$ cat src/rtl/vend_dispenser.sv
// -----------------------------------------------------------------------------
// vend_dispenser
//
// Actuator stage behind vending_machine_top. A one-cycle vend request
// (soda_i) starts a transaction. The soda-release motor is pulsed first. The
// change owed (change_i, counted in nickels) is then paid out dime-first, with
// one solenoid pulse per coin. Every ejected coin must be confirmed by the
// coin-drop sensor. A confirmation that never arrives latches a jam fault,
// which only an operator clear releases.
//
// Ports:
//   clk_i          in   clock, rising edge
//   reset_i        in   synchronous active-high reset
//   soda_i         in   one-cycle vend request
//   change_i[2:0]  in   change owed in nickels, sampled only with soda_i in IDLE
//   coin_seen_i    in   coin-drop sensor pulse, one per ejected coin
//   clear_fault_i  in   operator fault clear
//   soda_motor_o   out  soda-release motor drive
//   dime_eject_o   out  dime solenoid drive
//   nickel_eject_o out  nickel solenoid drive
//   busy_o         out  high whenever the controller is not idle
//   fault_o        out  jam fault, high only while faulted
//   dropped_o      out  one-cycle pulse when a vend request is rejected
// -----------------------------------------------------------------------------
module vend_dispenser #(
    parameter int PULSE_CYCLES   = 4,
    parameter int GAP_CYCLES     = 2,
    parameter int TIMEOUT_CYCLES = 16
) (
    input  logic       clk_i,
    input  logic       reset_i,
    input  logic       soda_i,
    input  logic [2:0] change_i,
    input  logic       coin_seen_i,
    input  logic       clear_fault_i,
    output logic       soda_motor_o,
    output logic       dime_eject_o,
    output logic       nickel_eject_o,
    output logic       busy_o,
    output logic       fault_o,
    output logic       dropped_o
);

    localparam int PW = (PULSE_CYCLES   > 1) ? $clog2(PULSE_CYCLES)   : 1;
    localparam int GW = (GAP_CYCLES     > 1) ? $clog2(GAP_CYCLES)     : 1;
    localparam int TW = (TIMEOUT_CYCLES > 1) ? $clog2(TIMEOUT_CYCLES) : 1;

    localparam logic [PW-1:0] PULSE_LAST   = PW'(PULSE_CYCLES - 1);
    localparam logic [GW-1:0] GAP_LAST     = GW'(GAP_CYCLES - 1);
    localparam logic [TW-1:0] TIMEOUT_LAST = TW'(TIMEOUT_CYCLES - 1);

    typedef enum logic [2:0] {
        S_IDLE,
        S_SODA,
        S_GAP,
        S_COIN,
        S_WAIT_ACK,
        S_FAULT
    } state_t;

    state_t        state;
    logic [2:0]    remaining;
    logic          dime_sel;
    logic          ack_seen;
    logic [PW-1:0] pulse_cnt;
    logic [GW-1:0] gap_cnt;
    logic [TW-1:0] to_cnt;

    // Value in nickels of the coin currently being ejected.
    function automatic logic [2:0] coin_value(input logic dime);
        return dime ? 3'd2 : 3'd1;
    endfunction

    always_ff @(posedge clk_i) begin
        if (reset_i) begin
            state          <= S_IDLE;
            remaining      <= 3'd0;
            dime_sel       <= 1'b0;
            ack_seen       <= 1'b0;
            pulse_cnt      <= '0;
            gap_cnt        <= '0;
            to_cnt         <= '0;
            soda_motor_o   <= 1'b0;
            dime_eject_o   <= 1'b0;
            nickel_eject_o <= 1'b0;
            busy_o         <= 1'b0;
            fault_o        <= 1'b0;
            dropped_o      <= 1'b0;
        end else begin
            // Requests are never queued: anything outside IDLE is dropped,
            // including the cycle in which GAP or FAULT hands back to IDLE.
            dropped_o <= soda_i && (state != S_IDLE);

            case (state)
                S_IDLE: begin
                    if (soda_i) begin
                        remaining    <= change_i;
                        pulse_cnt    <= '0;
                        soda_motor_o <= 1'b1;
                        busy_o       <= 1'b1;
                        state        <= S_SODA;
                    end
                end

                S_SODA: begin
                    if (pulse_cnt == PULSE_LAST) begin
                        soda_motor_o <= 1'b0;
                        gap_cnt      <= '0;
                        state        <= S_GAP;
                    end else begin
                        pulse_cnt <= pulse_cnt + PW'(1);
                    end
                end

                S_GAP: begin
                    if (gap_cnt == GAP_LAST) begin
                        pulse_cnt <= '0;
                        ack_seen  <= 1'b0;
                        // Dime-first: a dime is only chosen with at least two
                        // nickels owed, so remaining can never underflow.
                        if (remaining >= 3'd2) begin
                            dime_sel     <= 1'b1;
                            dime_eject_o <= 1'b1;
                            state        <= S_COIN;
                        end else if (remaining == 3'd1) begin
                            dime_sel       <= 1'b0;
                            nickel_eject_o <= 1'b1;
                            state          <= S_COIN;
                        end else begin
                            busy_o <= 1'b0;
                            state  <= S_IDLE;
                        end
                    end else begin
                        gap_cnt <= gap_cnt + GW'(1);
                    end
                end

                S_COIN: begin
                    if (coin_seen_i) begin
                        ack_seen <= 1'b1;
                    end
                    if (pulse_cnt == PULSE_LAST) begin
                        dime_eject_o   <= 1'b0;
                        nickel_eject_o <= 1'b0;
                        // An ack on the final pulse cycle counts as in-pulse.
                        if (ack_seen || coin_seen_i) begin
                            remaining <= remaining - coin_value(dime_sel);
                            ack_seen  <= 1'b0;
                            gap_cnt   <= '0;
                            state     <= S_GAP;
                        end else begin
                            to_cnt <= '0;
                            state  <= S_WAIT_ACK;
                        end
                    end else begin
                        pulse_cnt <= pulse_cnt + PW'(1);
                    end
                end

                S_WAIT_ACK: begin
                    // A late ack on the last allowed cycle still wins over
                    // the timeout.
                    if (coin_seen_i) begin
                        remaining <= remaining - coin_value(dime_sel);
                        gap_cnt   <= '0;
                        state     <= S_GAP;
                    end else if (to_cnt == TIMEOUT_LAST) begin
                        remaining <= 3'd0;
                        fault_o   <= 1'b1;
                        state     <= S_FAULT;
                    end else begin
                        to_cnt <= to_cnt + TW'(1);
                    end
                end

                S_FAULT: begin
                    if (clear_fault_i) begin
                        fault_o <= 1'b0;
                        busy_o  <= 1'b0;
                        state   <= S_IDLE;
                    end
                end

                default: begin
                    soda_motor_o   <= 1'b0;
                    dime_eject_o   <= 1'b0;
                    nickel_eject_o <= 1'b0;
                    busy_o         <= 1'b0;
                    fault_o        <= 1'b0;
                    state          <= S_IDLE;
                end
            endcase
        end
    end

endmodule

$ cat config.mk
export PLATFORM = ihp-sg13g2
export DESIGN_NAME = vend_dispenser
export DESIGN_NICKNAME = d
export VERILOG_FILES = /design/src/rtl/vend_dispenser.sv
export SDC_FILE = /design/constraint.sdc
export NUM_CORES = 1
export LEC_CHECK = 0
export BUFFER_PORTS_ARGS = -buffer_cell sg13g2_buf_4
export CORE_MARGIN = 20
export CORE_UTILIZATION = 61
export CTS_BUF_LIST = sg13g2_buf_4 sg13g2_buf_8
export CTS_CLUSTER_DIAMETER = 40
export CTS_CLUSTER_SIZE = 6
export DETAILED_ROUTE_END_ITERATION = 12
export HOLD_SLACK_MARGIN = 0.12
export PLACE_DENSITY = 0.83
export SYNTH_ARGS = -nofsm -noshare
export SYNTH_HDL_FRONTEND = slang
export SYNTH_SLANG_ARGS = --single-unit
$ cat constraint.sdc
create_clock -name clk_i -period 1.75 [get_ports clk_i]
set_clock_uncertainty 0.15 [all_clocks]
set_input_delay 0.175 -clock clk_i [delete_from_list [all_inputs] [get_ports clk_i]]
set_output_delay 0.175 -clock clk_i [all_outputs]
set_load 0.1 [all_outputs]
==> out/metrics.json, run 1 <==
{
  "postSynth.topFlopCell": {"value": "dfrbpq_1"},
  "layout-drive-gt1-share": {"value": 8.97, "unit": "%"},
  "finalWeightedCongestion": {"value": 0.490},
  "grt_remaining_overflow": {"value": 0},
  "drt-pass1-iter-count": {"value": 4},
  "routed_metal4_length": {"value": 373, "unit": "um"},
  "postSynthRegisterBits": {"value": 21},
  "post_drt_via_cell_ratio": {"value": 6.11},
  "critPathCapture": {"value": "to_cnt[1]$_SDFFE_PP0P_"},
  "clk_root_buffer_cell": {"value": "buf_4"},
  "areaGrowthSynthToFinish": {"value": 20.6, "unit": "%"},
  "synth.lib_cells_used.distinct": {"value": 26},
  "clock_latency": {"value": 0.19, "unit": "ns"},
  "num_tap_cells": {"value": 0},
  "r2r_start": {"value": "state[1]$_SDFFE_PP0P_"},
  "synthesis.yosys.warnings": {"value": 1},
  "timing.critical_path.from": {"value": "state[1]$_SDFFE_PP0P_"},
  "synth.yosys.seq_area_share": {"value": 41.4, "unit": "%"},
  "grt_antenna_before_repair": {"value": 0},
  "critical_path.endpoint_type": {"value": "flop"},
  "report.final.slew_viol_count": {"value": 0},
  "critical_path_peak_fanout": {"value": 7},
  "drtAntennaViolNets": {"value": 0},
  "place.detailed.instances": {"value": 219},
  "cap_violations": {"value": 0},
  "min_period_over_period": {"value": 95.5, "unit": "%"},
  "cts_clock_pin_slew_for_the_worst_setup_and_hold_paths": {"value": 0.05, "unit": "ns"},
  "fmax": {"value": 0.599, "unit": "GHz"},
  "synth_area": {"value": 0.00249, "unit": "mm2"},
  "die_w": {"value": 104, "unit": "um"},
  "finalNetCount": {"value": 241},
  "run_status": {"value": "completed"},
  "required": {"value": 1.68, "unit": "ns"},
  "wl_per_cell": {"value": 20.6, "unit": "um"},
  "detailedPlacementHpwl": {"value": 3.68, "unit": "mm"},
  "finish.cell_count_without_fillers": {"value": 234},
  "final.setup.tns": {"value": 0, "unit": "ns"},
  "postSynthAreaPerCell": {"value": 13.5, "unit": "um2"},
  "clockBufferDepth": {"value": 2},
  "min-delay-path-class": {"value": "input pin to flop"},
  "dieHeight": {"value": 104, "unit": "um"},
  "setup_viol_count_final": {"value": 0},
  "worstRegToRegCells": {"value": 7},
  "clock_sink_count": {"value": 21},
  "h-tree-depth": {"value": 2},
  "final_period_minus_worst_setup_slack": {"value": 1.67, "unit": "ns"},
  "metal2_length": {"value": 2.48, "unit": "mm"},
  "cts_tree": {"value": "done"},
  "grt_first_pass_wirelength": {"value": 7.83, "unit": "mm"},
  "placement_rows": {"value": 16},
  "design_power_total": {"value": 1.82, "unit": "mW"},
  "insertedDiodeCount": {"value": 0},
  "syn-instance-count": {"value": 184},
  "ff2ff_setup_slack": {"value": 0.08, "unit": "ns"},
  "initialDrtViolationCount": {"value": 148},
  "wl_metal3": {"value": 1.96, "unit": "mm"},
  "fp.dieArea": {"value": 0.0108, "unit": "mm2"},
  "critPathArrivalTime": {"value": 1.60, "unit": "ns"},
  "worstMarginPinSlew": {"value": 0.381, "unit": "ns"},
  "num_vias": {"value": 1430},
  "cts-buffers-inserted": {"value": 5},
  "power_density": {"value": 608, "unit": "mW/mm2"},
  "start_kind": {"value": "flop"},
  "floorplan.initialDensity": {"value": 64.9, "unit": "%"},
  "unrepaired_setup_endpoints_after_global_routing": {"value": "false"},
  "vias_in_the_first_global_route": {"value": 1340},
  "design.core.area": {"value": 0.00383, "unit": "mm2"},
  "io_pins": {"value": 14},
  "drc": {"value": 0},
  "final_hold_vios": {"value": 0},
  "worst-setup-path-type": {"value": "flop to flop"},
  "grt_use_total": {"value": 6.59, "unit": "%"},
  "vdd.ir_drop.worst": {"value": 5.60, "unit": "mV"},
  "timing.rr.end": {"value": "to_cnt[1]$_SDFFE_PP0P_"},
  "preCtsSetupSlack": {"value": 0.161, "unit": "ns"},
  "fin_ws": {"value": 0.0796, "unit": "ns"},
  "grt_max_degree": {"value": 9},
  "route.final.wire_length": {"value": 4.81, "unit": "mm"},
  "worst_hold_slack": {"value": 0.120, "unit": "ns"},
  "drv_fanout": {"value": 0},
  "slew_headroom": {"value": 84.8, "unit": "%"},
  "leakage": {"value": 68.9, "unit": "nW"},
  "port-buffer-count": {"value": 13}
}
## cells in the mapped netlist (6+ instances only)
library cell  number  share of area (%)
a21oi_1           24                8.8
a22oi_1            6                2.6
dfrbpq_1          21                 41
inv_1             14                3.1
nand2_1           15                4.4
nand2b_1           7                2.6
nand3_1            7                2.6
nor2_1            18                5.3
nor2b_1           12                4.4
nor3_1            10                3.6
o21ai_1           11                4.0
or2_1              7                2.6
## through the flow
| step | area (um2) | utilization (%) |
|---|---|---|
| after CTS | 2980 | 77.7 |
| after detailed placement | 2810 | 73.3 |
| final | 3000 | 78.3 |
| after floorplan | 2630 | - |
| after global placement | 2810 | 73.3 |
| after global routing | 3000 | 78.3 |
## critical path, stage by stage (launching register included)
cell           delay [ns]
dfrbpq_1             0.23
buf_1                0.16
nor2b_1              0.13
nand4_1              0.18
a21oi_2              0.13
nand4_1              0.13
a21oi_1              0.08
dlygate4sd3_1        0.37
## how the worst min path moves through the flow
stage,to,cells after the start,slack (ns),start
CTS,remaining[0]$_SDFFE_PP0P_,4,0.12,change_i[0]
finish,to_cnt[0]$_SDFFE_PP0P_,4,0.12,coin_seen_i
global route,to_cnt[0]$_SDFFE_PP0P_,4,0.13,coin_seen_i
detailed placement,fault_o$_SDFFE_PP0P_,2,0.14,fault_o$_SDFFE_PP0P_
global placement,fault_o$_SDFFE_PP0P_,2,0.14,fault_o$_SDFFE_PP0P_
floorplan,state[2]$_SDFFE_PP0P_,1,0.09,reset_i
## state kept, by name, indices dropped and copies added, names as in the netlist
name / count
busy_o: 1
ack_seen: 1
nickel_eject_o: 1
dime_sel: 1
soda_motor_o: 1
pulse_cnt: 2
gap_cnt: 1
dime_eject_o: 1
state: 3
fault_o: 1
to_cnt: 4
dropped_o: 1
remaining: 3
## cell families (layout without fill, tap and decap cells)
family	count (synthesis)	in the layout	share of synthesized area [%]
DFF	21	21	41.4
and+or+nand+nor	90	90	31.8
buffers and inverters	23	53	6.86
other	1	21	0.292
AOI/OAI and AO/OA	49	49	19.7
## report_power, final
group	total [mW]	internal [mW]	switching (mW)
sequential	0.848	0.783	0.0652
combinational	0.753	0.284	0.469
clock	0.222	0.110	0.112
total	1.82	1.18	0.645
## routing by layer
metal	up-vias	part of all wire (%)	GRT usage, %
Metal4	0	7.7	0.0911
Metal3	78	41	9.59
Metal1	727	-	-
Metal2	625	52	17.8
Metal5	-	0	0
## cell usage in the layout (no fill, tap or decap), drive strengths merged
master / instances
nand3: 7
nand4: 5
nor3: 10
nor2b: 13
tiehi: 21
or2: 7
a221oi: 3
a21oi: 24
dfrbpq: 21
and2: 1
a21o: 5
nand2: 15
or3: 1
o21ai: 11
a22oi: 6
nor4: 2
buf: 31
inv: 17
nor2: 18
dlygate4sd3: 5
nand3b: 2
and3: 2
nand2b: 7
## what timing repair did
action	in CTS	in global routing
setup endpoints to repair	0	2
hold buffers	5	0
setup buffers	0	2
resized for setup	0	1
hold endpoints to repair	10	0
## area by class of cell
type                    count  area (um2)
repair buffers             31         367
multi-input cells         139        1290
fillers                   165         833
tie cells                  21         152
clock buffers               5        72.6
inverters                  14        76.2
flip-flops and latches     21        1030
clock inverters             3        16.3
Power figures use the tool's default switching activity.
==> inputs of run 2 (changes only) <==
--- a/config.mk
+++ b/config.mk
@@ -6,14 +6,17 @@
 export NUM_CORES = 1
 export LEC_CHECK = 0
 export BUFFER_PORTS_ARGS = -buffer_cell sg13g2_buf_4
+export CELL_PAD_IN_SITES_DETAIL_PLACEMENT = 1
+export CELL_PAD_IN_SITES_GLOBAL_PLACEMENT = 1
 export CORE_MARGIN = 20
-export CORE_UTILIZATION = 61
+export CORE_UTILIZATION = 47
 export CTS_BUF_LIST = sg13g2_buf_4 sg13g2_buf_8
 export CTS_CLUSTER_DIAMETER = 40
 export CTS_CLUSTER_SIZE = 6
 export DETAILED_ROUTE_END_ITERATION = 12
 export HOLD_SLACK_MARGIN = 0.12
-export PLACE_DENSITY = 0.83
+export PLACE_DENSITY_LB_ADDON = 0.1
+export SETUP_SLACK_MARGIN = 0.15
 export SYNTH_ARGS = -nofsm -noshare
 export SYNTH_HDL_FRONTEND = slang
 export SYNTH_SLANG_ARGS = --single-unit
==> run 2 against run 1 <==
Effect of this change:
- critical path depth unchanged
- via count up 4.0%
- clock power up 3%
- highest routed layer is now Metal5
- wire length up 20%
- sequential share of layout area down 0.19 points
- final cell count up 1.7%
- non-clock buffer count up 4
- sequential power up 1%
==> out/metrics.json, run 2 (same netlist as run 1, synthesis figures left out) <==
{
  "unrepaired_setup_endpoints_after_global_routing": {"value": "false"},
  "critPathArrivalTime": {"value": 1.46, "unit": "ns"},
  "initialDrtViolationCount": {"value": 111},
  "placement_rows": {"value": 18},
  "drt-pass1-iter-count": {"value": 4},
  "worst-setup-path-type": {"value": "flop to flop"},
  "cts_tree": {"value": "done"},
  "h-tree-depth": {"value": 2},
  "min-delay-path-class": {"value": "input pin to flop"},
  "max_flop_register": {"value": "to_cnt"},
  "io_pins": {"value": 14},
  "largest_register_ffs": {"value": 4},
  "cts_clock_pin_slew_for_the_worst_setup_and_hold_paths": {"value": 0.05, "unit": "ns"},
  "fmax": {"value": 0.653, "unit": "GHz"},
  "cap_violations": {"value": 0},
  "finalWeightedCongestion": {"value": 0.473},
  "layout-drive-gt1-share": {"value": 10.1, "unit": "%"},
  "layout_common_cells": {"value": "a21oi_1, tiehi, dfrbpq_1"},
  "layout.cells.most_common": {"value": "a21oi_1"},
  "ff2ff_setup_slack": {"value": 0.22, "unit": "ns"},
  "required": {"value": 1.68, "unit": "ns"},
  "grt_remaining_overflow": {"value": 0},
  "grt_first_pass_wirelength": {"value": 9.18, "unit": "mm"},
  "design.core.area": {"value": 0.00493, "unit": "mm2"},
  "grt_max_degree": {"value": 9},
  "route.final.wire_length": {"value": 5.80, "unit": "mm"},
  "clockBufferDepth": {"value": 2},
  "grt_antenna_before_repair": {"value": 0},
  "power_density": {"value": 620, "unit": "mW/mm2"},
  "drv_fanout": {"value": 0},
  "timing.hold.worst_path_depth": {"value": 4},
  "critical_path.cell_chain": {"value": "buf_1, nor2b_2, nand4_1, a221oi_1, buf_1, a21o_1, a21oi_1"},
  "slew_headroom": {"value": 86.3, "unit": "%"},
  "areaGrowthSynthToFinish": {"value": 21.4, "unit": "%"},
  "worstRegToRegCells": {"value": 7},
  "fp.dieArea": {"value": 0.0127, "unit": "mm2"},
  "critical_path.endpoint_type": {"value": "flop"},
  "timing.hold.worst.start": {"value": "change_i[2]"},
  "start_kind": {"value": "flop"},
  "critical_path_peak_fanout": {"value": 8},
  "fin_ws": {"value": 0.219, "unit": "ns"},
  "run_status": {"value": "completed"},
  "leakage": {"value": 105, "unit": "nW"},
  "cts-buffers-inserted": {"value": 5},
  "floorplan.initialDensity": {"value": 50.4, "unit": "%"},
  "r2r_start": {"value": "state[2]$_SDFFE_PP0P_"},
  "clock_latency": {"value": 0.20, "unit": "ns"},
  "wl_per_cell": {"value": 24.4, "unit": "um"},
  "insertedDiodeCount": {"value": 0},
  "detailedPlacementHpwl": {"value": 4.35, "unit": "mm"},
  "clk_root_buffer_cell": {"value": "buf_4"},
  "min_period_over_period": {"value": 87.5, "unit": "%"},
  "finalNetCount": {"value": 245},
  "final_period_minus_worst_setup_slack": {"value": 1.53, "unit": "ns"},
  "preCtsSetupSlack": {"value": 0.206, "unit": "ns"},
  "num_vias": {"value": 1487},
  "setup_viol_count_final": {"value": 0},
  "die_w": {"value": 113, "unit": "um"},
  "report.final.slew_viol_count": {"value": 0},
  "critPathMaxStageDelay": {"value": 0.25, "unit": "ns"},
  "num_tap_cells": {"value": 0},
  "port-buffer-count": {"value": 13},
  "place.detailed.instances": {"value": 219},
  "clock_sink_count": {"value": 21},
  "drc": {"value": 0},
  "critPathSlowestCell": {"value": "dfrbpq_1"},
  "timing.rr.end": {"value": "remaining[0]$_SDFFE_PP0P_"},
  "critical_path.most_common_cell": {"value": "buf_1"},
  "worstMarginPinSlew": {"value": 0.344, "unit": "ns"},
  "top_regs": {"value": "to_cnt: 4 flops, remaining: 3 flops, state: 3 flops"},
  "post_drt_via_cell_ratio": {"value": 6.25},
  "vdd.ir_drop.worst": {"value": 5.66, "unit": "mV"},
  "vias_in_the_first_global_route": {"value": 1423},
  "min_to": {"value": "remaining[2]$_SDFFE_PP0P_"},
  "final_hold_vios": {"value": 0},
  "final.setup.tns": {"value": 0, "unit": "ns"},
  "finish.cell_count_without_fillers": {"value": 238},
  "grt_use_total": {"value": 6.63, "unit": "%"},
  "drtAntennaViolNets": {"value": 0},
  "dieHeight": {"value": 113, "unit": "um"}
}
-- run 2: repair_timing --
| action | 4_1_cts | 5_1_grt |
|---|---|---|
| cloned | 0 | 0 |
| gates resized for setup | 0 | 3 |
| setup endpoints to repair | 1 | 4 |
| setup buffers | 3 | 4 |
| hold endpoints to repair | 7 | 0 |
| pin swaps | 2 | 2 |
| hold buffers | 4 | 0 |
-- run 2: final cells by class --
cell class              count  area (um2)
clock buffers               5        72.6
clock inverters             3        16.3
fillers                   365        1910
inverters                  14        76.2
multi-input cells         139        1280
flip-flops and latches     21        1030
tie cells                  21         152
repair buffers             35         392
-- run 2: per-stage QoR --
stage	hold WS [ns]	area (um2)	power, mW	utilization, %
floorplan	0.0857	2630	1.42	-
global placement	0.131	2810	1.56	56.9
detailed placement	0.149	2810	1.59	56.9
CTS	0.135	2980	1.84	60.5
global route	0.132	3020	1.98	61.3
finish	0.143	3020	1.87	61.3
-- run 2: per-layer routing --
metal	vias to the layer above	routed length (um)	global-route usage, %
Metal4	7	242	0.116
Metal5	-	26	0
Metal2	704	3280	19.5
Metal3	38	2250	8.39
Metal1	738	-	-
-- run 2: power by group --
group	internal, mW	switching [mW]
clock network	0.111	0.119
logic	0.292	0.496
registers	0.784	0.0732
total	1.19	0.688
-- run 2: worst max path at each step --
stage / start / endpoint / slack (ns) / depth (start not counted)
3_5_place_dp: state[0]$_SDFFE_PP0P_ / state[0]$_SDFFE_PP0P_ / 0.21 / 6
5_1_grt: state[1]$_SDFFE_PP0P_ / state[2]$_SDFFE_PP0P_ / 0.13 / 6
6_report: state[2]$_SDFFE_PP0P_ / remaining[0]$_SDFFE_PP0P_ / 0.22 / 7
2_1_floorplan: state[0]$_SDFFE_PP0P_ / remaining[0]$_SDFFE_PP0P_ / 0.51 / 5
3_3_place_gp: state[2]$_SDFFE_PP0P_ / remaining[1]$_SDFFE_PP0P_ / 0.33 / 7
4_1_cts: state[1]$_SDFFE_PP0P_ / state[2]$_SDFFE_PP0P_ / 0.16 / 6
-- run 2: worst max-delay path: cells and delay by family, from the launching register on --
family / cells / cell delay (ns)
AOI/OAI and AO/OA: 3 / 0.42
and+or+nand+nor: 2 / 0.31
buffers and inverters: 2 / 0.30
DFF: 1 / 0.25
